This run uses the ASAP7 PDK with modified .lib files. The gates' delay, capacitance and power values were changed, so the results differ from those of the original ASAP7. The other PDK files (.lef, .gds, wire RC) are unchanged.

## config.mk

```make
export PLATFORM = asap7
export DESIGN_NAME = i2c_txn_sequencer_flat
export DESIGN_NICKNAME = d
export VERILOG_FILES = /design/src/rtl/i2c_txn_sequencer_if.sv /design/src/rtl/i2c_txn_sequencer.sv /design/src/flat_wrapper.sv
export SDC_FILE = /design/constraint.sdc
export NUM_CORES = 1
export LEC_CHECK = 0
export ABC_AREA = 1
export BUFFER_PORTS_ARGS = -buffer_cell BUFx4_ASAP7_75t_R
export CAP_MARGIN = 20
export CORE_UTILIZATION = 42
export CORNER = WC
export DETAILED_ROUTE_END_ITERATION = 7
export PLACE_DENSITY_LB_ADDON = 0.05
export RECOVER_POWER = 100
export SLEW_MARGIN = 20
export SYNTH_ARGS = -nofsm -noshare
export SYNTH_HDL_FRONTEND = slang
export SYNTH_SLANG_ARGS = --single-unit
export WC_NLDM_LIB_FILES = /design/modified/asap7sc7p5t_AO_RVT_SS_nldm_211120.lib /design/modified/asap7sc7p5t_INVBUF_RVT_SS_nldm_220122.lib /design/modified/asap7sc7p5t_OA_RVT_SS_nldm_211120.lib /design/modified/asap7sc7p5t_SIMPLE_RVT_SS_nldm_211120.lib /design/modified/asap7sc7p5t_SEQ_RVT_SS_nldm_220123.lib
```

## constraint.sdc

```tcl
# times in ps, capacitances in fF
create_clock -name clk -period 460 [get_ports clk]
set_clock_uncertainty 10 [all_clocks]
set_input_delay 46 -clock clk [delete_from_list [all_inputs] [get_ports clk]]
set_output_delay 46 -clock clk [all_outputs]
set_load 0.5 [all_outputs]
```

## src/rtl/i2c_txn_sequencer_if.sv

```systemverilog
// Bundles the host command/response channels and the i2c_master command bus
// seen by i2c_txn_sequencer; slave is the sequencer's view, master the surroundings'.
interface i2c_txn_sequencer_if #(
  parameter int DATA_W = 16,
  parameter int DEPTH  = 8
);
  localparam int LVL_W = $clog2(DEPTH + 1);

  logic              cmd_valid;
  logic              cmd_ready;
  logic              cmd_rw;
  logic [6:0]        cmd_chip_addr;
  logic [7:0]        cmd_reg_addr;
  logic [DATA_W-1:0] cmd_data;
  logic [LVL_W-1:0]  cmd_level;

  logic              rsp_valid;
  logic              rsp_ready;
  logic [1:0]        rsp_status;
  logic [DATA_W-1:0] rsp_data;
  logic [1:0]        rsp_retries;

  logic [6:0]        m_chip_addr;
  logic [7:0]        m_reg_addr;
  logic [DATA_W-1:0] m_data_in;
  logic              m_write_en;
  logic              m_read_en;
  logic              m_busy;
  logic              m_done;
  logic [3:0]        m_status;
  logic [DATA_W-1:0] m_data_out;

  modport slave (
    input  cmd_valid, cmd_rw, cmd_chip_addr, cmd_reg_addr, cmd_data,
    output cmd_ready, cmd_level,
    output rsp_valid, rsp_status, rsp_data, rsp_retries,
    input  rsp_ready,
    output m_chip_addr, m_reg_addr, m_data_in, m_write_en, m_read_en,
    input  m_busy, m_done, m_status, m_data_out
  );

  modport master (
    output cmd_valid, cmd_rw, cmd_chip_addr, cmd_reg_addr, cmd_data,
    input  cmd_ready, cmd_level,
    input  rsp_valid, rsp_status, rsp_data, rsp_retries,
    output rsp_ready,
    input  m_chip_addr, m_reg_addr, m_data_in, m_write_en, m_read_en,
    output m_busy, m_done, m_status, m_data_out
  );
endinterface

```

## src/rtl/i2c_txn_sequencer.sv

```systemverilog
// Queues I2C register transactions and issues them one at a time to i2c_master,
// handling NACK retry, per-transaction timeout and a single buffered response.
module i2c_txn_sequencer #(
  parameter int DATA_W    = 16,
  parameter int DEPTH     = 8,
  parameter int MAX_RETRY = 2,
  parameter int TIMEOUT   = 4095
) (
  input  logic                clk,
  input  logic                reset,
  i2c_txn_sequencer_if.slave  bus
);

  localparam int PTR_W = $clog2(DEPTH);
  localparam int LVL_W = $clog2(DEPTH + 1);
  localparam int RET_W = $clog2(MAX_RETRY + 2);
  localparam int TO_W  = $clog2(TIMEOUT + 1);

  localparam logic [LVL_W-1:0] LVL_FULL = LVL_W'(DEPTH);
  localparam logic [RET_W-1:0] RET_MAX  = RET_W'(MAX_RETRY);
  localparam logic [TO_W-1:0]  TO_LAST  = TO_W'(TIMEOUT - 1);

  localparam logic [1:0] ST_OK   = 2'd0;
  localparam logic [1:0] ST_NACK = 2'd1;
  localparam logic [1:0] ST_TMO  = 2'd2;

  typedef struct packed {
    logic              rw;
    logic [6:0]        chip;
    logic [7:0]        rega;
    logic [DATA_W-1:0] data;
  } cmd_t;

  typedef enum logic [2:0] {
    S_IDLE,
    S_ISSUE,
    S_WAIT,
    S_GAP,
    S_SETTLE,
    S_RESP
  } state_t;

  cmd_t              mem_q [DEPTH];
  cmd_t              cmd_in;
  logic [PTR_W-1:0]  wr_ptr_q, wr_ptr_d;
  logic [PTR_W-1:0]  rd_ptr_q, rd_ptr_d;
  logic [LVL_W-1:0]  level_q, level_d;
  state_t            state_q, state_d;
  cmd_t              hold_q, hold_d;
  logic [TO_W-1:0]   tmo_q, tmo_d;
  logic [RET_W-1:0]  retry_q, retry_d;
  logic [1:0]        rsp_status_q, rsp_status_d;
  logic [DATA_W-1:0] rsp_data_q, rsp_data_d;
  logic [1:0]        rsp_retries_q, rsp_retries_d;
  logic              push;
  logic              pop;

  function automatic logic [1:0] sat_retries(input logic [RET_W-1:0] n);
    logic [31:0] w;
    w = 32'(n);
    return (w > 32'd3) ? 2'd3 : w[1:0];
  endfunction

  assign cmd_in = {bus.cmd_rw, bus.cmd_chip_addr, bus.cmd_reg_addr, bus.cmd_data};
  assign push   = bus.cmd_valid && (level_q != LVL_FULL);

  // Command FIFO: pointers wrap naturally because DEPTH is a power of two.
  always_comb begin
    wr_ptr_d = wr_ptr_q;
    rd_ptr_d = rd_ptr_q;
    level_d  = level_q;
    if (push) wr_ptr_d = wr_ptr_q + 1'b1;
    if (pop)  rd_ptr_d = rd_ptr_q + 1'b1;
    case ({push, pop})
      2'b10:   level_d = level_q + 1'b1;
      2'b01:   level_d = level_q - 1'b1;
      default: level_d = level_q;
    endcase
  end

  always_ff @(posedge clk) begin
    if (push) mem_q[wr_ptr_q] <= cmd_in;
  end

  always_comb begin
    state_d       = state_q;
    hold_d        = hold_q;
    tmo_d         = tmo_q;
    retry_d       = retry_q;
    rsp_status_d  = rsp_status_q;
    rsp_data_d    = rsp_data_q;
    rsp_retries_d = rsp_retries_q;
    pop           = 1'b0;
    case (state_q)
      S_IDLE: begin
        if (level_q != '0) begin
          pop     = 1'b1;
          hold_d  = mem_q[rd_ptr_q];
          state_d = S_ISSUE;
        end
      end
      S_ISSUE: begin
        tmo_d   = '0;
        state_d = S_WAIT;
      end
      S_WAIT: begin
        tmo_d = tmo_q + 1'b1;
        // A done arriving in the deadline cycle is honoured ahead of the timeout.
        if (bus.m_done) begin
          if (bus.m_status == 4'h0) begin
            rsp_status_d  = ST_OK;
            rsp_data_d    = hold_q.rw ? bus.m_data_out : '0;
            rsp_retries_d = sat_retries(retry_q);
            state_d       = S_RESP;
          end else if (retry_q < RET_MAX) begin
            retry_d = retry_q + 1'b1;
            state_d = S_GAP;
          end else begin
            rsp_status_d  = ST_NACK;
            rsp_data_d    = '0;
            rsp_retries_d = sat_retries(retry_q);
            state_d       = S_RESP;
          end
        end else if (tmo_q == TO_LAST) begin
          rsp_status_d  = ST_TMO;
          rsp_data_d    = '0;
          rsp_retries_d = sat_retries(retry_q);
          state_d       = S_RESP;
        end
      end
      S_GAP: begin
        if (!bus.m_busy) state_d = S_SETTLE;
      end
      S_SETTLE: begin
        state_d = S_ISSUE;
      end
      S_RESP: begin
        if (bus.rsp_ready) begin
          retry_d = '0;
          state_d = S_IDLE;
        end
      end
      default: state_d = S_IDLE;
    endcase
  end

  always_ff @(posedge clk or posedge reset) begin
    if (reset) begin
      wr_ptr_q      <= '0;
      rd_ptr_q      <= '0;
      level_q       <= '0;
      state_q       <= S_IDLE;
      hold_q        <= '0;
      tmo_q         <= '0;
      retry_q       <= '0;
      rsp_status_q  <= '0;
      rsp_data_q    <= '0;
      rsp_retries_q <= '0;
    end else begin
      wr_ptr_q      <= wr_ptr_d;
      rd_ptr_q      <= rd_ptr_d;
      level_q       <= level_d;
      state_q       <= state_d;
      hold_q        <= hold_d;
      tmo_q         <= tmo_d;
      retry_q       <= retry_d;
      rsp_status_q  <= rsp_status_d;
      rsp_data_q    <= rsp_data_d;
      rsp_retries_q <= rsp_retries_d;
    end
  end

  assign bus.cmd_ready   = (level_q != LVL_FULL);
  assign bus.cmd_level   = level_q;
  assign bus.rsp_valid   = (state_q == S_RESP);
  assign bus.rsp_status  = rsp_status_q;
  assign bus.rsp_data    = rsp_data_q;
  assign bus.rsp_retries = rsp_retries_q;
  assign bus.m_chip_addr = hold_q.chip;
  assign bus.m_reg_addr  = hold_q.rega;
  assign bus.m_data_in   = hold_q.data;
  assign bus.m_write_en  = (state_q == S_ISSUE) && !hold_q.rw;
  assign bus.m_read_en   = (state_q == S_ISSUE) &&  hold_q.rw;

endmodule

```

## src/flat_wrapper.sv

```systemverilog
// flat-port wrapper written by rule: the top's interface ports become plain ports
module i2c_txn_sequencer_flat 
#(
  parameter int DATA_W    = 16,
  parameter int DEPTH     = 8,
  parameter int MAX_RETRY = 2,
  parameter int TIMEOUT   = 4095
)
  (clk, reset, bus_cmd_valid, bus_cmd_rw, bus_cmd_chip_addr, bus_cmd_reg_addr, bus_cmd_data, bus_cmd_ready, bus_cmd_level, bus_rsp_valid, bus_rsp_status, bus_rsp_data, bus_rsp_retries, bus_rsp_ready, bus_m_chip_addr, bus_m_reg_addr, bus_m_data_in, bus_m_write_en, bus_m_read_en, bus_m_busy, bus_m_done, bus_m_status, bus_m_data_out);
  i2c_txn_sequencer_if #(.DATA_W(DATA_W), .DEPTH(DEPTH)) bus_i ();
  input  logic clk;
  input  logic reset;
  input wire logic [$bits(bus_i.cmd_valid)-1:0] bus_cmd_valid;
  input wire logic [$bits(bus_i.cmd_rw)-1:0] bus_cmd_rw;
  input wire logic [$bits(bus_i.cmd_chip_addr)-1:0] bus_cmd_chip_addr;
  input wire logic [$bits(bus_i.cmd_reg_addr)-1:0] bus_cmd_reg_addr;
  input wire logic [$bits(bus_i.cmd_data)-1:0] bus_cmd_data;
  output wire logic [$bits(bus_i.cmd_ready)-1:0] bus_cmd_ready;
  output wire logic [$bits(bus_i.cmd_level)-1:0] bus_cmd_level;
  output wire logic [$bits(bus_i.rsp_valid)-1:0] bus_rsp_valid;
  output wire logic [$bits(bus_i.rsp_status)-1:0] bus_rsp_status;
  output wire logic [$bits(bus_i.rsp_data)-1:0] bus_rsp_data;
  output wire logic [$bits(bus_i.rsp_retries)-1:0] bus_rsp_retries;
  input wire logic [$bits(bus_i.rsp_ready)-1:0] bus_rsp_ready;
  output wire logic [$bits(bus_i.m_chip_addr)-1:0] bus_m_chip_addr;
  output wire logic [$bits(bus_i.m_reg_addr)-1:0] bus_m_reg_addr;
  output wire logic [$bits(bus_i.m_data_in)-1:0] bus_m_data_in;
  output wire logic [$bits(bus_i.m_write_en)-1:0] bus_m_write_en;
  output wire logic [$bits(bus_i.m_read_en)-1:0] bus_m_read_en;
  input wire logic [$bits(bus_i.m_busy)-1:0] bus_m_busy;
  input wire logic [$bits(bus_i.m_done)-1:0] bus_m_done;
  input wire logic [$bits(bus_i.m_status)-1:0] bus_m_status;
  input wire logic [$bits(bus_i.m_data_out)-1:0] bus_m_data_out;
  assign bus_i.cmd_valid = bus_cmd_valid;
  assign bus_i.cmd_rw = bus_cmd_rw;
  assign bus_i.cmd_chip_addr = bus_cmd_chip_addr;
  assign bus_i.cmd_reg_addr = bus_cmd_reg_addr;
  assign bus_i.cmd_data = bus_cmd_data;
  assign bus_cmd_ready = bus_i.cmd_ready;
  assign bus_cmd_level = bus_i.cmd_level;
  assign bus_rsp_valid = bus_i.rsp_valid;
  assign bus_rsp_status = bus_i.rsp_status;
  assign bus_rsp_data = bus_i.rsp_data;
  assign bus_rsp_retries = bus_i.rsp_retries;
  assign bus_i.rsp_ready = bus_rsp_ready;
  assign bus_m_chip_addr = bus_i.m_chip_addr;
  assign bus_m_reg_addr = bus_i.m_reg_addr;
  assign bus_m_data_in = bus_i.m_data_in;
  assign bus_m_write_en = bus_i.m_write_en;
  assign bus_m_read_en = bus_i.m_read_en;
  assign bus_i.m_busy = bus_m_busy;
  assign bus_i.m_done = bus_m_done;
  assign bus_i.m_status = bus_m_status;
  assign bus_i.m_data_out = bus_m_data_out;
  i2c_txn_sequencer #(.DATA_W(DATA_W), .DEPTH(DEPTH), .MAX_RETRY(MAX_RETRY), .TIMEOUT(TIMEOUT)) u_core (.clk(clk), .reset(reset), .bus(bus_i));
endmodule
```

## asap7_excerpts/config.mk

```make
# Some lines of asap7/config.mk
# A value set with ?= is a default, which the design's own settings replace.
export DONT_USE_CELLS          = *x1p*_ASAP7* *xp*_ASAP7*
export DONT_USE_CELLS          += SDF* ICG*
export IO_PLACER_H             ?= M4
export IO_PLACER_V             ?= M5
export MIN_ROUTING_LAYER       ?= M2
export MIN_CLK_ROUTING_LAYER   ?= M4
export MAX_ROUTING_LAYER       ?= M7
```

## asap7_excerpts/tech.lef

```lef
# Some lines of asap7/lef/asap7_tech_1x_201209.lef
LAYER M1
  TYPE ROUTING ;
  DIRECTION VERTICAL ;
  PITCH 0.036 ;
  WIDTH 0.018 ;
END M1
LAYER M2
  TYPE ROUTING ;
  DIRECTION HORIZONTAL ;
  WIDTH 0.018 ;
  PITCH 0.045 0.036 ;
END M2
LAYER M3
  TYPE ROUTING ;
  DIRECTION VERTICAL ;
  PITCH 0.036 ;
  WIDTH 0.018 ;
END M3
LAYER M4
  TYPE ROUTING ;
  DIRECTION HORIZONTAL ;
  PITCH 0.048 ;
  WIDTH 0.024 ;
END M4
LAYER M5
  TYPE ROUTING ;
  DIRECTION VERTICAL ;
  PITCH 0.048 ;
  WIDTH 0.024 ;
END M5
LAYER M6
  TYPE ROUTING ;
  DIRECTION HORIZONTAL ;
  PITCH 0.064 ;
  WIDTH 0.032 ;
END M6
LAYER M7
  TYPE ROUTING ;
  DIRECTION VERTICAL ;
  PITCH 0.064 ;
  WIDTH 0.032 ;
  TYPE ROUTING ;
  DIRECTION VERTICAL ;
END M7
# Some lines of asap7/lef/asap7sc7p5t_28_R_1x_220121a.lef
SITE asap7sc7p5t
  CLASS CORE ;
  SIZE 0.054 BY 0.270 ;
END asap7sc7p5t
```

## asap7_excerpts/setRC.tcl

```tcl
# Some lines of asap7/setRC.tcl
# kohm/um and fF/um, for estimates until the routed wires are extracted.
set_layer_rc -layer M2 -resistance 4.62311E-02 -capacitance 1.84542E-01
set_layer_rc -layer M3 -resistance 3.63251E-02 -capacitance 1.53955E-01
set_layer_rc -layer M4 -resistance 2.03083E-02 -capacitance 1.89434E-01
set_layer_rc -layer M5 -resistance 1.93005E-02 -capacitance 1.71593E-01
set_layer_rc -layer M6 -resistance 1.18619E-02 -capacitance 1.76146E-01
set_layer_rc -layer M7 -resistance 1.25311E-02 -capacitance 1.47030E-01
set_wire_rc -signal -resistance 3.23151E-02 -capacitance 1.73323E-01
set_wire_rc -clock -resistance 5.13971E-02 -capacitance 1.44549E-01
```

## asap7_excerpts/modified/cells.lib

```liberty
/* modified .lib: these are not the original PDK's values */
/* Excerpt of the modified library that the flow read. Cells: for some kinds of gate, the type with
   the most total area after synthesis. It also covers part of the worst setup path after synthesis.
   Delay tables are given for some arcs of that path, cut to the rows and columns near its slews and
   loads. Where several tables fit an arc's edges, the slowest sets its delay; tables that set no
   delay on this path are left out. Further tables are examples, with their first few index points
   only. All files have the units and conditions of the first. Everything else is left out. */
/* /design/modified/asap7sc7p5t_AO_RVT_SS_nldm_211120.lib (modified) */
library (asap7sc7p5t_AO_RVT_SS_nldm_211120) {
  delay_model : table_lookup;
  capacitive_load_unit (1,ff);
  leakage_power_unit : "1pW";
  time_unit : "1ps";
  voltage_unit : "1V";
  nom_voltage : 0.63;
  lu_table_template (delay_template_7x7_x1) {
    variable_1 : input_net_transition;
    variable_2 : total_output_net_capacitance;
  }
  cell (AOI21x1_ASAP7_75t_R) {
    area : 0.11664;
    leakage_power () {
      value : 777.771;
    }
    pin (Y) {
      direction : output;
      function : "(!A1 * !B) + (!A2 * !B)";
      max_capacitance : 23.04;
      timing () {
        related_pin : "A1";
        timing_sense : negative_unate;
        timing_type : combinational;
        cell_rise (delay_template_7x7_x1) {
          index_1 ("5, 10, 20");
          index_2 ("0.36, 0.72");
          values ( \
            "8.3107, 10.0069", \
            "9.13105, 10.8396", \
            "10.6835, 12.4755" \
          );
        }
      }
    }
    pin (A1) {
      direction : input;
      capacitance : 1.40005;
      rise_capacitance : 1.3883;
      fall_capacitance : 1.40005;
    }
    pin (A2) {
      direction : input;
      capacitance : 1.20408;
      rise_capacitance : 1.20408;
      fall_capacitance : 1.20102;
    }
    pin (B) {
      direction : input;
      capacitance : 1.45024;
      rise_capacitance : 1.45024;
      fall_capacitance : 1.44737;
    }
  }
}
/* /design/modified/asap7sc7p5t_INVBUF_RVT_SS_nldm_220122.lib (modified) */
library (asap7sc7p5t_INVBUF_RVT_SS_nldm_211120) {
  lu_table_template (delay_template_7x7_x1) {
    variable_1 : input_net_transition;
    variable_2 : total_output_net_capacitance;
  }
  cell (BUFx2_ASAP7_75t_R) {
    area : 0.0729;
    leakage_power () {
      value : 1263.55;
    }
    pin (Y) {
      direction : output;
      function : "A";
      max_capacitance : 92.16;
      timing () {
        related_pin : "A";
        timing_sense : positive_unate;
        timing_type : combinational;
        cell_rise (delay_template_7x7_x1) {
          index_1 ("5, 10, 20");
          index_2 ("1.44, 2.88");
          values ( \
            "15.8646, 19.3081", \
            "17.0977, 20.5566", \
            "19.433, 22.8608" \
          );
        }
      }
    }
    pin (A) {
      direction : input;
      capacitance : 0.69897;
      rise_capacitance : 0.69897;
      fall_capacitance : 0.698797;
    }
  }
  cell (INVx1_ASAP7_75t_R) {
    area : 0.04374;
    leakage_power () {
      value : 297.006;
    }
    pin (Y) {
      direction : output;
      function : "!A";
      max_capacitance : 46.08;
      timing () {
        related_pin : "A";
        timing_sense : negative_unate;
        timing_type : combinational;
        cell_fall (delay_template_7x7_x1) {
          index_1 ("20, 40, 80");
          index_2 ("0.72, 1.44, 2.88, 5.76");
          values ( \
            "8.39242, 10.8758, 15.283, 24.0782", \
            "11.3166, 14.8261, 20.1122, 28.8997", \
            "15.2615, 20.3206, 27.7375, 38.6467" \
          );
        }
      }
    }
    pin (A) {
      direction : input;
      capacitance : 0.781334;
      rise_capacitance : 0.781334;
      fall_capacitance : 0.780451;
    }
  }
}
/* /design/modified/asap7sc7p5t_OA_RVT_SS_nldm_211120.lib (modified) */
library (asap7sc7p5t_OA_RVT_SS_nldm_211120) {
  lu_table_template (delay_template_7x7_x1) {
    variable_1 : input_net_transition;
    variable_2 : total_output_net_capacitance;
  }
  power_lut_template (power_template_7x7_x1) {
    variable_1 : input_transition_time;
    variable_2 : total_output_net_capacitance;
  }
  cell (OAI21x1_ASAP7_75t_R) {
    area : 0.11664;
    leakage_power () {
      value : 1412.82;
    }
    pin (Y) {
      direction : output;
      function : "(!A1 * !A2) + (!B)";
      max_capacitance : 46.08;
      timing () {
        related_pin : "B";
        timing_sense : negative_unate;
        timing_type : combinational;
        when : "(!A1 * A2)";
        cell_rise (delay_template_7x7_x1) {
          index_1 ("5, 10, 20, 40");
          index_2 ("1.44, 2.88, 5.76");
          values ( \
            "7.3465, 10.6479, 17.1406", \
            "8.58657, 11.9186, 18.4022", \
            "11.108, 14.4271, 20.9347", \
            "14.82, 19.2527, 26.075" \
          );
        }
      }
      internal_power () {
        related_pin : "B";
        when : "(!A1 * A2)";
        rise_power (power_template_7x7_x1) {
          index_1 ("5, 10");
          index_2 ("0.72, 1.44");
          values ( \
            "0.190028, 0.192406", \
            "0.186651, 0.189023" \
          );
        }
      }
    }
    pin (A1) {
      direction : input;
      capacitance : 1.08993;
      rise_capacitance : 1.08993;
      fall_capacitance : 1.07959;
    }
    pin (A2) {
      direction : input;
      capacitance : 0.926829;
      rise_capacitance : 0.926829;
      fall_capacitance : 0.924849;
    }
    pin (B) {
      direction : input;
      capacitance : 1.23761;
      rise_capacitance : 1.23664;
      fall_capacitance : 1.23761;
    }
  }
}
/* /design/modified/asap7sc7p5t_SIMPLE_RVT_SS_nldm_211120.lib (modified) */
library (asap7sc7p5t_SIMPLE_RVT_SS_nldm_211120) {
  lu_table_template (delay_template_7x7_x1) {
    variable_1 : input_net_transition;
    variable_2 : total_output_net_capacitance;
  }
  power_lut_template (power_template_7x7_x1) {
    variable_1 : input_transition_time;
    variable_2 : total_output_net_capacitance;
  }
  cell (AND2x2_ASAP7_75t_R) {
    area : 0.08748;
    leakage_power () {
      value : 1264.74;
    }
    pin (Y) {
      direction : output;
      function : "(A * B)";
      max_capacitance : 92.16;
      timing () {
        related_pin : "A";
        timing_sense : positive_unate;
        timing_type : combinational;
        cell_fall (delay_template_7x7_x1) {
          index_1 ("10, 20");
          index_2 ("1.44, 2.88, 5.76");
          values ( \
            "15.3667, 17.6895, 21.6183", \
            "17.1027, 19.431, 23.3603" \
          );
        }
      }
    }
    pin (A) {
      direction : input;
      capacitance : 0.59517;
      rise_capacitance : 0.59517;
      fall_capacitance : 0.581415;
    }
    pin (B) {
      direction : input;
      capacitance : 0.652216;
      rise_capacitance : 0.651551;
      fall_capacitance : 0.652216;
    }
  }
  cell (FAx1_ASAP7_75t_R) {
    area : 0.20412;
    leakage_power () {
      value : 1207.11;
    }
    pin (CON) {
      direction : output;
      function : "(!A * !B) + (!A * !CI) + (!B * !CI)";
      max_capacitance : 46.08;
      timing () {
        related_pin : "CI";
        timing_sense : negative_unate;
        timing_type : combinational;
        when : "(!A * B)";
        cell_rise (delay_template_7x7_x1) {
          index_1 ("10, 20");
          index_2 ("0.72, 1.44");
          values ( \
            "22.2756, 29.5083", \
            "24.3298, 31.5678" \
          );
        }
      }
    }
    pin (SN) {
      direction : output;
      function : "(A * B * !CI) + (A * !B * CI) + (!A * B * CI) + (!A * !B * !CI)";
      max_capacitance : 46.08;
    }
    pin (A) {
      direction : input;
      capacitance : 1.86638;
      rise_capacitance : 1.86638;
      fall_capacitance : 1.86271;
    }
    pin (B) {
      direction : input;
      capacitance : 2.04214;
      rise_capacitance : 2.04101;
      fall_capacitance : 2.04214;
    }
    pin (CI) {
      direction : input;
      capacitance : 1.54967;
      rise_capacitance : 1.54457;
      fall_capacitance : 1.54967;
    }
  }
  cell (NAND2x1_ASAP7_75t_R) {
    area : 0.08748;
    leakage_power () {
      value : 458.955;
    }
    pin (Y) {
      direction : output;
      function : "(!A) + (!B)";
      max_capacitance : 46.08;
      timing () {
        related_pin : "A";
        timing_sense : negative_unate;
        timing_type : combinational;
        cell_rise (delay_template_7x7_x1) {
          index_1 ("10, 20");
          index_2 ("0.72, 1.44");
          values ( \
            "10.7228, 13.8127", \
            "13.0062, 16.0773" \
          );
        }
      }
      internal_power () {
        related_pin : "B";
        rise_power (power_template_7x7_x1) {
          index_1 ("5, 10, 20");
          index_2 ("0.72, 1.44");
          values ( \
            "0.182704, 0.188419", \
            "0.1752, 0.182356", \
            "0.169374, 0.173233" \
          );
        }
      }
    }
    pin (A) {
      direction : input;
      capacitance : 0.860156;
      rise_capacitance : 0.860156;
      fall_capacitance : 0.829951;
    }
    pin (B) {
      direction : input;
      capacitance : 0.859733;
      rise_capacitance : 0.859647;
      fall_capacitance : 0.859733;
    }
  }
  cell (NOR2x1_ASAP7_75t_R) {
    area : 0.08748;
    leakage_power () {
      value : 608.639;
    }
    pin (Y) {
      direction : output;
      function : "(!A * !B)";
      max_capacitance : 46.08;
      timing () {
        related_pin : "A";
        timing_sense : negative_unate;
        timing_type : combinational;
        cell_rise (delay_template_7x7_x1) {
          index_1 ("5, 10, 20, 40");
          index_2 ("0.72, 1.44");
          values ( \
            "7.80903, 10.4131", \
            "8.72301, 11.3464", \
            "10.3052, 12.9482", \
            "12.4856, 15.6288" \
          );
        }
      }
    }
    pin (A) {
      direction : input;
      capacitance : 0.921401;
      rise_capacitance : 0.89483;
      fall_capacitance : 0.921401;
    }
    pin (B) {
      direction : input;
      capacitance : 0.936541;
      rise_capacitance : 0.936541;
      fall_capacitance : 0.934852;
    }
  }
  cell (OR3x1_ASAP7_75t_R) {
    area : 0.08748;
    leakage_power () {
      value : 805.166;
    }
    pin (Y) {
      direction : output;
      function : "(A) + (B) + (C)";
      max_capacitance : 46.08;
      timing () {
        related_pin : "A";
        timing_sense : positive_unate;
        timing_type : combinational;
        cell_rise (delay_template_7x7_x1) {
          index_1 ("5, 10, 20");
          index_2 ("0.72, 1.44");
          values ( \
            "12.3205, 15.4417", \
            "13.4374, 16.574", \
            "15.6649, 18.7848" \
          );
        }
      }
    }
    pin (A) {
      direction : input;
      capacitance : 0.757867;
      rise_capacitance : 0.757867;
      fall_capacitance : 0.756846;
    }
    pin (B) {
      direction : input;
      capacitance : 0.705046;
      rise_capacitance : 0.695946;
      fall_capacitance : 0.705046;
    }
    pin (C) {
      direction : input;
      capacitance : 0.705765;
      rise_capacitance : 0.693436;
      fall_capacitance : 0.705765;
    }
  }
  cell (TIEHIx1_ASAP7_75t_R) {
    area : 0.04374;
    leakage_power () {
      value : 0.451408;
    }
    pin (H) {
      direction : output;
      function : "1";
    }
  }
  cell (XOR2x2_ASAP7_75t_R) {
    area : 0.16038;
    leakage_power () {
      value : 1448.27;
    }
    pin (Y) {
      direction : output;
      function : "(A * !B) + (!A * B)";
      max_capacitance : 92.16;
      timing () {
        related_pin : "A";
        timing_sense : positive_unate;
        timing_type : combinational;
        when : "!B";
        cell_rise (delay_template_7x7_x1) {
          index_1 ("5, 10, 20");
          index_2 ("1.44, 2.88");
          values ( \
            "28.509, 33.7784", \
            "29.7661, 35.0243", \
            "31.9316, 37.1896" \
          );
        }
      }
    }
    pin (A) {
      direction : input;
      capacitance : 0.872673;
      rise_capacitance : 0.807012;
      fall_capacitance : 0.872673;
    }
    pin (B) {
      direction : input;
      capacitance : 0.928191;
      rise_capacitance : 0.928191;
      fall_capacitance : 0.919947;
    }
  }
}
/* /design/modified/asap7sc7p5t_SEQ_RVT_SS_nldm_220123.lib (modified) */
library (asap7sc7p5t_SEQ_RVT_SS_nldm_220123) {
  lu_table_template (delay_template_7x7) {
    variable_1 : input_net_transition;
    variable_2 : total_output_net_capacitance;
  }
  power_lut_template (passive_power_template_7x1) {
    variable_1 : input_transition_time;
  }
  cell (DFFASRHQNx1_ASAP7_75t_R) {
    area : 0.37908;
    pin (QN) {
      direction : output;
      function : "IQN";
      max_capacitance : 46.08;
      timing () {
        related_pin : "CLK";
        timing_sense : non_unate;
        timing_type : rising_edge;
        cell_fall (delay_template_7x7) {
          index_1 ("5, 10");
          index_2 ("5.76, 11.52");
          values ( \
            "93.333, 117.833", \
            "94.7145, 119.241" \
          );
        }
      }
    }
    pin (CLK) {
      direction : input;
      capacitance : 0.590216;
      rise_capacitance : 0.590216;
      fall_capacitance : 0.589419;
    }
    pin (D) {
      direction : input;
      capacitance : 0.717823;
      rise_capacitance : 0.717823;
      fall_capacitance : 0.709502;
    }
    pin (RESETN) {
      direction : input;
      capacitance : 0.957474;
      rise_capacitance : 0.957474;
      fall_capacitance : 0.95345;
    }
    pin (SETN) {
      direction : input;
      capacitance : 1.39592;
      rise_capacitance : 1.39592;
      fall_capacitance : 1.39522;
    }
    ff (IQN,IQNN) {
      clear : "!SETN";
      clocked_on : "CLK";
      next_state : "!D";
      preset : "!RESETN";
    }
  }
  cell (DFFHQNx1_ASAP7_75t_R) {
    area : 0.2916;
    leakage_power () {
      value : 1448.19;
    }
    pin (QN) {
      direction : output;
      function : "IQN";
      max_capacitance : 46.08;
    }
    pin (CLK) {
      direction : input;
      capacitance : 0.607428;
      rise_capacitance : 0.607331;
      fall_capacitance : 0.607428;
      internal_power () {
        when : "(!D * !QN)";
        fall_power (passive_power_template_7x1) {
          index_1 ("5, 10, 20");
          values ( \
            "0.541562, 0.539039, 0.534122" \
          );
        }
      }
    }
    pin (D) {
      direction : input;
      capacitance : 0.713627;
      rise_capacitance : 0.713627;
      fall_capacitance : 0.705374;
    }
    ff (IQN,IQNN) {
      clocked_on : "CLK";
      next_state : "!D";
    }
  }
}
```

(results with the modified .lib)
Yosys cells after proc, flatten, opt, wreduce, memory -nomap -nowiden
Memory sizes are Yosys's and may differ from the RTL's. A register that Yosys moved wholly into a read port is not among the register bits.
Index checks and enable logic that the tools add are counted.
- input bits: 58
- memories kept: 1
- memory bits (writable): 256
- word-level logic and storage cells: 81
- output and inout bits: 59
- register bits after elaboration: 47
- memory list (name ; depth ; bits a word ; read ports ; clocked after memory_dff ; write ports ; RTL line ; source):
    u_core.mem_q ; 8 ; 32 ; 1 ; 1 ; 1 ; i2c_txn_sequencer.sv:43 ; cmd_t mem_q [DEPTH];
- reductions and logical operators: 15
- add/subtract/negate cells: 6
- mux-type cells: 32
- equality and inequality tests: 17
- magnitude comparators: 1
- operator list (cell ; number):
    $mux W16 ; 5
    $mux W2 ; 12
    $pmux W12 S2 ; 1
    $mux W3 ; 7
    $pmux W3 S6 ; 1
    $add A12 B1 Y12 const B ; 1
    $eq A12 B12 Y1 const B ; 1
    $pmux W4 S2 ; 1
    $reduce_bool A2 Y1 ; 4
    $add A3 B1 Y3 const B ; 2
    $eq A3 B2 Y1 const B ; 2
    $eq A3 B3 Y1 const B ; 2
    $ne A2 B1 Y1 const B ; 3
    $ne A2 B2 Y1 const B ; 3
    $ne A3 B2 Y1 const B ; 2
    $reduce_and A5 Y1 ; 1
    $add A4 B1 Y4 const B ; 1
    $logic_not A4 Y1 ; 1
    $mux W1 ; 4
    $ne A4 B4 Y1 const B ; 1
    $pmux W2 S2 ; 1
    $reduce_and A4 Y1 ; 1
    $reduce_bool A4 Y1 ; 1
    $sub A4 B1 Y4 const B ; 1
    other kinds (10) ; 12

Logic depth before layout (Yosys ltp)
- depth after elaboration: 5
- depth in mapped cells: 11
- mapped depth without buffers: 11

Least setup slack after synthesis
OpenSTA, ideal clock, no wires.
- kind: register -> register
- start point: register u_core.state_q[1]
- end point: register u_core.level_q[2] (netlist: u_core.bus.cmd_level[2])
- setup slack: 162.8 ps
- buffers on the path: 0
- required time: 424.4 ps
- stages on the path, launching flop included: 11
- clock period less this slack: 297.2 ps
- data arrival time: 261.6 ps
- library setup time: 25.6 ps
- cell sequence: DFFASRHQNx1 -> NAND3x1 -> NOR2x1 -> AND2x2 -> FAx1 -> INVx1 -> OAI21x1 -> INVx1 -> NOR2x1 -> OAI21x1 -> NAND2x1
- cells in the longest elaborated chain, start to end: 4
- elaborated cells between the ends (all ways): 6
- classes of those cells: eq/ne: 2; mux: 2; reduce/logical: 2
- ends and longest elaborated chain (what ; RTL line ; source):
    start, declared ; i2c_txn_sequencer.sv:48 ; state_t state_q, state_d;
    start signal, assigned ; i2c_txn_sequencer.sv:163 ; state_q <= state_d;
    $logic_not A3 Y1 * ; i2c_txn_sequencer.sv:94 ; case (state_q)
    $mux W1 * ; i2c_txn_sequencer.sv:94 ;
    $eq A2 B1 Y1 or $eq A2 B2 Y1 (tied branches) ; i2c_txn_sequencer.sv:74 ; case ({push, pop})
    $pmux W4 S2 or $reduce_bool A2 Y1 (tied branches) ; - ;
    end signal, assigned ; i2c_txn_sequencer.sv:162 ; level_q <= level_d;
    end, declared ; i2c_txn_sequencer.sv:47 ; logic [LVL_W-1:0] level_q, level_d;
Mark *: on every way between the ends. The rest lies on a longest branch, timed or not.
A chain may end at the register's enable or synchronous reset.

The excerpt's cells in the synthesized netlist
- cells by type (cell type ; number ; total area (µm²)):
    DFFHQNx1 ; 256 ; 74.650
    OAI21x1 ; 367 ; 42.807
    DFFASRHQNx1 ; 79 ; 29.947
    NAND2x1 ; 342 ; 29.918
    NOR2x1 ; 111 ; 9.710
    AND2x2 ; 104 ; 9.098
    BUFx2 ; 113 ; 8.238
    INVx1 ; 150 ; 6.561
    AOI21x1 ; 53 ; 6.182
    OR3x1 ; 32 ; 2.799
    XOR2x2 ; 7 ; 1.123
    FAx1 ; 1 ; 0.204
    TIEHIx1 ; 1 ; 0.044
    types not in the excerpt (17) ; 220 ; 25.121
    total ; 1836 ; 246.402

Cell delays on the worst setup path before layout
OpenSTA, ideal clock, no wires.
- kind: register -> register
- launch clock arrival: 0.0 ps
- arcs (cell type ; timing arc ; edge in and out ; input slew (ps) ; fanout ; load (fF) ; arc delay (ps)):
    DFFASRHQNx1 ; CLK to QN ; rise to fall ; 0.0 ; 7 ; 7.30 ; 98.5
    NAND3x1 ; C to Y ; fall to rise ; 75.7 ; 3 ; 2.76 ; 38.5
    NOR2x1 ; A to Y ; rise to fall ; 44.5 ; 2 ; 1.28 ; 15.9
    AND2x2 ; A to Y ; fall to fall ; 15.6 ; 2 ; 2.48 ; 18.0
    FAx1 ; CI to CON ; fall to rise ; 10.0 ; 1 ; 0.78 ; 22.9
    INVx1 ; A to Y ; rise to fall ; 43.8 ; 2 ; 1.82 ; 16.8
    OAI21x1 ; B to Y ; fall to rise ; 17.9 ; 2 ; 1.64 ; 11.0
    INVx1 ; A to Y ; rise to fall ; 25.7 ; 1 ; 0.92 ; 10.0
    NOR2x1 ; A to Y ; fall to rise ; 10.1 ; 1 ; 0.93 ; 9.5
    OAI21x1 ; A2 to Y ; rise to fall ; 11.4 ; 1 ; 0.83 ; 9.1
    NAND2x1 ; A to Y ; fall to rise ; 12.5 ; 1 ; 0.72 ; 11.3
- data arrival time: 261.6 ps
- required time: 424.4 ps
- setup slack: 162.8 ps

(results with the modified .lib)
==> run_summary.xml <==
<?xml version="1.0" encoding="UTF-8"?>
<metrics>
  <group name="outcome">
    <metric name="outcome" unit="">finished with violations</metric>
    <metric name="violated_checks" unit="">max-capacitance violations, max-slew violations</metric>
  </group>
  <group name="timing">
    <metric name="fmax" unit="MHz">2454</metric>
    <metric name="slew_violations" unit="">50</metric>
    <metric name="final_min_period_over_clock_period" unit="">0.8857</metric>
    <metric name="worst_pin_slew" unit="ps">585.1</metric>
    <metric name="setup-violations-final" unit="">0</metric>
    <metric name="setup_tns" unit="ps">0</metric>
    <metric name="hold_viol_final" unit="">0</metric>
    <metric name="layout_min_cycle_time" unit="ps">407.4</metric>
    <metric name="worst_slew_margin_rel" unit="">-0.8285</metric>
    <metric name="unrepaired_setup_endpoints_after_global_routing" unit="">no</metric>
  </group>
  <group name="critical_path">
    <metric name="crit_path_top_delay_cell" unit="">INVx1</metric>
    <metric name="critical_path_buf_inv_count" unit="">3</metric>
    <metric name="worst_setup_path_type" unit="">reg -&gt; reg</metric>
    <metric name="worstRegToRegCells" unit="">7</metric>
    <metric name="crit_path_start" unit="">u_core.rd_ptr_q[0]</metric>
    <metric name="max_stage_delay" unit="ps">107</metric>
    <metric name="critical_path.top_delay_family" unit="">buffers and inverters</metric>
    <metric name="timing.critical_path.required" unit="ps">526</metric>
    <metric name="crit_path_cell_trace" unit="">INVx3 &gt; NOR2x2 &gt; INVx1 &gt; BUFx10 &gt; OA21x2 &gt; AND3x1 &gt; OAI21x1</metric>
    <metric name="worst_setup_path_start_kind" unit="">flip-flop</metric>
    <metric name="critPathMaxFanout" unit="">28</metric>
    <metric name="timing.reg2reg.setup_slack" unit="ps">53</metric>
    <metric name="crit-reg2reg-capture" unit="">u_core.bus.m_data_in[4]</metric>
    <metric name="timing.rr.start" unit="">u_core.rd_ptr_q[0]</metric>
    <metric name="critical_path.endpoint_type" unit="">flip-flop</metric>
    <metric name="worstPathArrival" unit="ps">473</metric>
  </group>
  <group name="grt">
    <metric name="first_global_vias" unit="">13910</metric>
    <metric name="grt_usage" unit="">0.08391</metric>
    <metric name="grt_overflow_total" unit="">0</metric>
    <metric name="grt_max_degree" unit="">67</metric>
    <metric name="grt_first_pass_wirelength" unit="µm">7525</metric>
  </group>
  <group name="floorplanning">
    <metric name="die_area" unit="µm²">687.5</metric>
    <metric name="chipHeight" unit="µm">26.22</metric>
    <metric name="floorplan.rows" unit="">89</metric>
    <metric name="fp.dieW" unit="µm">26.22</metric>
    <metric name="fp.coreArea" unit="µm²">581.3</metric>
    <metric name="design.portCount" unit="">117</metric>
    <metric name="floorplan.initialDensity" unit="">0.4239</metric>
  </group>
  <group name="logic_synthesis">
    <metric name="mean_cell_area_of_the_mapped_netlist" unit="µm²">0.1342</metric>
    <metric name="ys.warnings.count" unit="">1</metric>
    <metric name="yosys.cell_types.count" unit="">30</metric>
    <metric name="yosysSeqAreaShare" unit="">0.4245</metric>
    <metric name="post_synth_instance_area" unit="µm²">246.4</metric>
    <metric name="syn_inst" unit="">1836</metric>
    <metric name="synth-seq-cells" unit="">335</metric>
  </group>
  <group name="min_path">
    <metric name="worst_hold_path.num_cells" unit="">5</metric>
    <metric name="hold_class" unit="">in -&gt; reg</metric>
    <metric name="timing.hold.worst_endpoint" unit="">u_core.state_q[0]</metric>
    <metric name="worst_hold_startpoint" unit="">bus_m_busy</metric>
  </group>
  <group name="drt">
    <metric name="avgViaCountPerCell" unit="">6.815</metric>
    <metric name="first_pass_iters" unit="">4</metric>
    <metric name="wl_m3" unit="µm">2321</metric>
    <metric name="drtAntennaViolNets" unit="">0</metric>
    <metric name="top_signal_layer_used" unit="">M5</metric>
    <metric name="wl_m4" unit="µm">237</metric>
    <metric name="route.layer.m2.wl" unit="µm">2119</metric>
    <metric name="avgRoutedWirePerCell" unit="µm">2.165</metric>
    <metric name="routed_wirelength" unit="µm">4763</metric>
    <metric name="remaining_drc_errors" unit="">0</metric>
    <metric name="detailroute.via_count" unit="">14990</metric>
    <metric name="drt-initial-drc-count" unit="">131</metric>
  </group>
  <group name="clocking">
    <metric name="root_buffer" unit="">BUFx8</metric>
    <metric name="cts-buffers-inserted" unit="">19</metric>
    <metric name="cts_post_setup_buffers_inserted" unit="">0</metric>
    <metric name="cts_resized" unit="">0</metric>
    <metric name="clock_tree.buffer_depth" unit="">3</metric>
    <metric name="worstSkewPairLatency" unit="ps">89</metric>
    <metric name="cts.sink_count" unit="">335</metric>
    <metric name="cts_tree" unit="">built</metric>
    <metric name="clock_tree.htree_level_count" unit="">1</metric>
    <metric name="cts.hold.buffers_added" unit="">104</metric>
    <metric name="worst_setup_hold_path_clk_slew" unit="ps">19</metric>
  </group>
  <group name="cells_and_area">
    <metric name="antenna_cells" unit="">0</metric>
    <metric name="layout.cells.most_common" unit="">OAI21x1</metric>
    <metric name="syn2layout_area_growth" unit="%">9.864</metric>
    <metric name="drive_above_1_share" unit="">0.2117</metric>
    <metric name="design.final.nets" unit="">2068</metric>
    <metric name="post-route-cell-area" unit="µm²">270.7</metric>
    <metric name="commonest_cells_after_routing_fill_and_taps_aside" unit="">367 x OAI21x1, 342 x NAND2x1, 256 x DFFHQNx1, 148 x INVx1, 122 x BUFx2</metric>
  </group>
  <group name="place">
    <metric name="dpl-instance-area" unit="µm²">255.3</metric>
    <metric name="hpwl_after_detailed_placement" unit="µm">2974</metric>
    <metric name="portBuffers" unit="">116</metric>
    <metric name="gp_routability_congestion" unit="">0.5468</metric>
  </group>
  <group name="job">
    <metric name="drv.max_cap_violation_count" unit="">1</metric>
  </group>
  <group name="power">
    <metric name="ir_worst_vdd" unit="mV">5.499</metric>
    <metric name="leakage" unit="nW">1614</metric>
    <metric name="powerDensity" unit="nW/µm²">14380</metric>
  </group>
</metrics>
==> report_power, final <==
part | leakage (nW) | internal (mW) | switching [mW]
clock network | 108 | 0.201 | 0.309
logic | 1060 | 0.563 | 0.990
registers | 444 | 1.56 | 0.270
total | 1610 | 2.32 | 1.57
==> final cells by class <==
class,instances,area [µm²]
Inverter,154,6.896
Tie cell,79,3.455
Sequential cell,335,104.6
Tap cell,178,5.190
Fill cell,3024,310.6
Timing Repair Buffer,249,22.74
Clock inverter,5,1.108
Clock buffer,29,7.319
Multi-Input combinational cell,1171,119.4
==> synth_stat cells <==
cell type | count | area [µm²]
AND2x2 | 104 | 9.098
AND3x1 | 59 | 5.161
AND3x4 | 1 | 0.2041
AND4x1 | 5 | 0.5103
AO21x1 | 16 | 1.400
AO22x1 | 3 | 0.3937
AOI211x1 | 32 | 5.599
AOI21x1 | 53 | 6.182
BUFx2 | 113 | 8.238
BUFx3 | 24 | 2.100
BUFx4f | 18 | 2.100
BUFx6f | 20 | 2.916
DFFASRHQNx1 | 79 | 29.95
DFFHQNx1 | 256 | 74.65
FAx1 | 1 | 0.2041
INVx1 | 150 | 6.561
INVx2 | 2 | 0.1166
INVx3 | 1 | 0.07290
INVx4 | 1 | 0.08748
NAND2x1 | 342 | 29.92
NAND3x1 | 5 | 0.8019
NOR2x1 | 111 | 9.710
NOR2x2 | 2 | 0.2916
NOR3x1 | 4 | 0.6415
OA21x2 | 25 | 2.552
OAI21x1 | 367 | 42.81
OR2x2 | 2 | 0.1750
OR3x1 | 32 | 2.799
TIEHIx1 | 1 | 0.04374
XOR2x2 | 7 | 1.123
==> per-layer routing <==
| layer | vias up | track usage |
|---|---|---|
| M2 | 8428 | 0.2076 |
| M7 | - | 0 |
| M4 | 69 | 0.01598 |
| M5 | 0 | 0.01108 |
| M6 | 0 | 0 |
| M1 | 6096 | - |
| M3 | 400 | 0.1723 |
==> kinds of logic (layout without fill, tap and decap cells) <==
family | after synthesis | after routing | share of synthesized area
flops | 335 | 335 | 0.4245
other cells | 1 | 79 | 0.0001775
compound gates | 496 | 496 | 0.2392
buf+inv | 329 | 437 | 0.09006
simple gates | 667 | 667 | 0.2407
fa+ha+maj | 1 | 1 | 0.0008284
xor+xnor | 7 | 7 | 0.004556
==> per-stage QoR <==
step,setup WS [ps],power [mW],hold slack [ps],std cells,utilization
2_1_floorplan,97.35,3.192,43.55,1914,-
3_3_place_gp,114.3,3.411,44.74,2062,0.4392
3_5_place_dp,111.6,3.426,45.39,2062,0.4392
4_1_cts,79.83,3.938,0.03200,2200,0.4667
5_1_grt,38.22,4.055,2.990,2200,0.4657
6_report,52.56,3.894,4.025,2200,0.4657
==> state kept, by name (all words and copies together) (netlist names), 4 cells and up <==
| signal | cells |
|---|---|
| u_core.tmo_q | 12 |
| u_core.bus.m_chip_addr | 7 |
| u_core.bus.m_data_in | 16 |
| u_core.bus.cmd_level | 4 |
| u_core.bus.rsp_data | 16 |
| u_core.mem_q | 256 |
| u_core.bus.m_reg_addr | 8 |
==> worst register-to-register path, delay by kind of cell, from the launching register on <==
kind	cells	stage delay, ps
buf+inv	3	200
simple gates	2	42
compound gates	2	51
flops	1	92
==> worst max path at each step <==
| stage | end | slack, ps | cells after the start |
|---|---|---|---|
| 2_1_floorplan | u_core.bus.cmd_level[0] | 97 | 1 |
| 3_3_place_gp | u_core.mem_q[0][20] | 114 | 7 |
| 3_5_place_dp | u_core.mem_q[0][20] | 112 | 7 |
| 4_1_cts | bus_m_write_en | 80 | 4 |
| 5_1_grt | u_core.bus.m_data_in[4] | 38 | 7 |
| 6_report | u_core.bus.m_data_in[4] | 53 | 7 |
No activity file was read; power rests on OpenSTA's default activity.
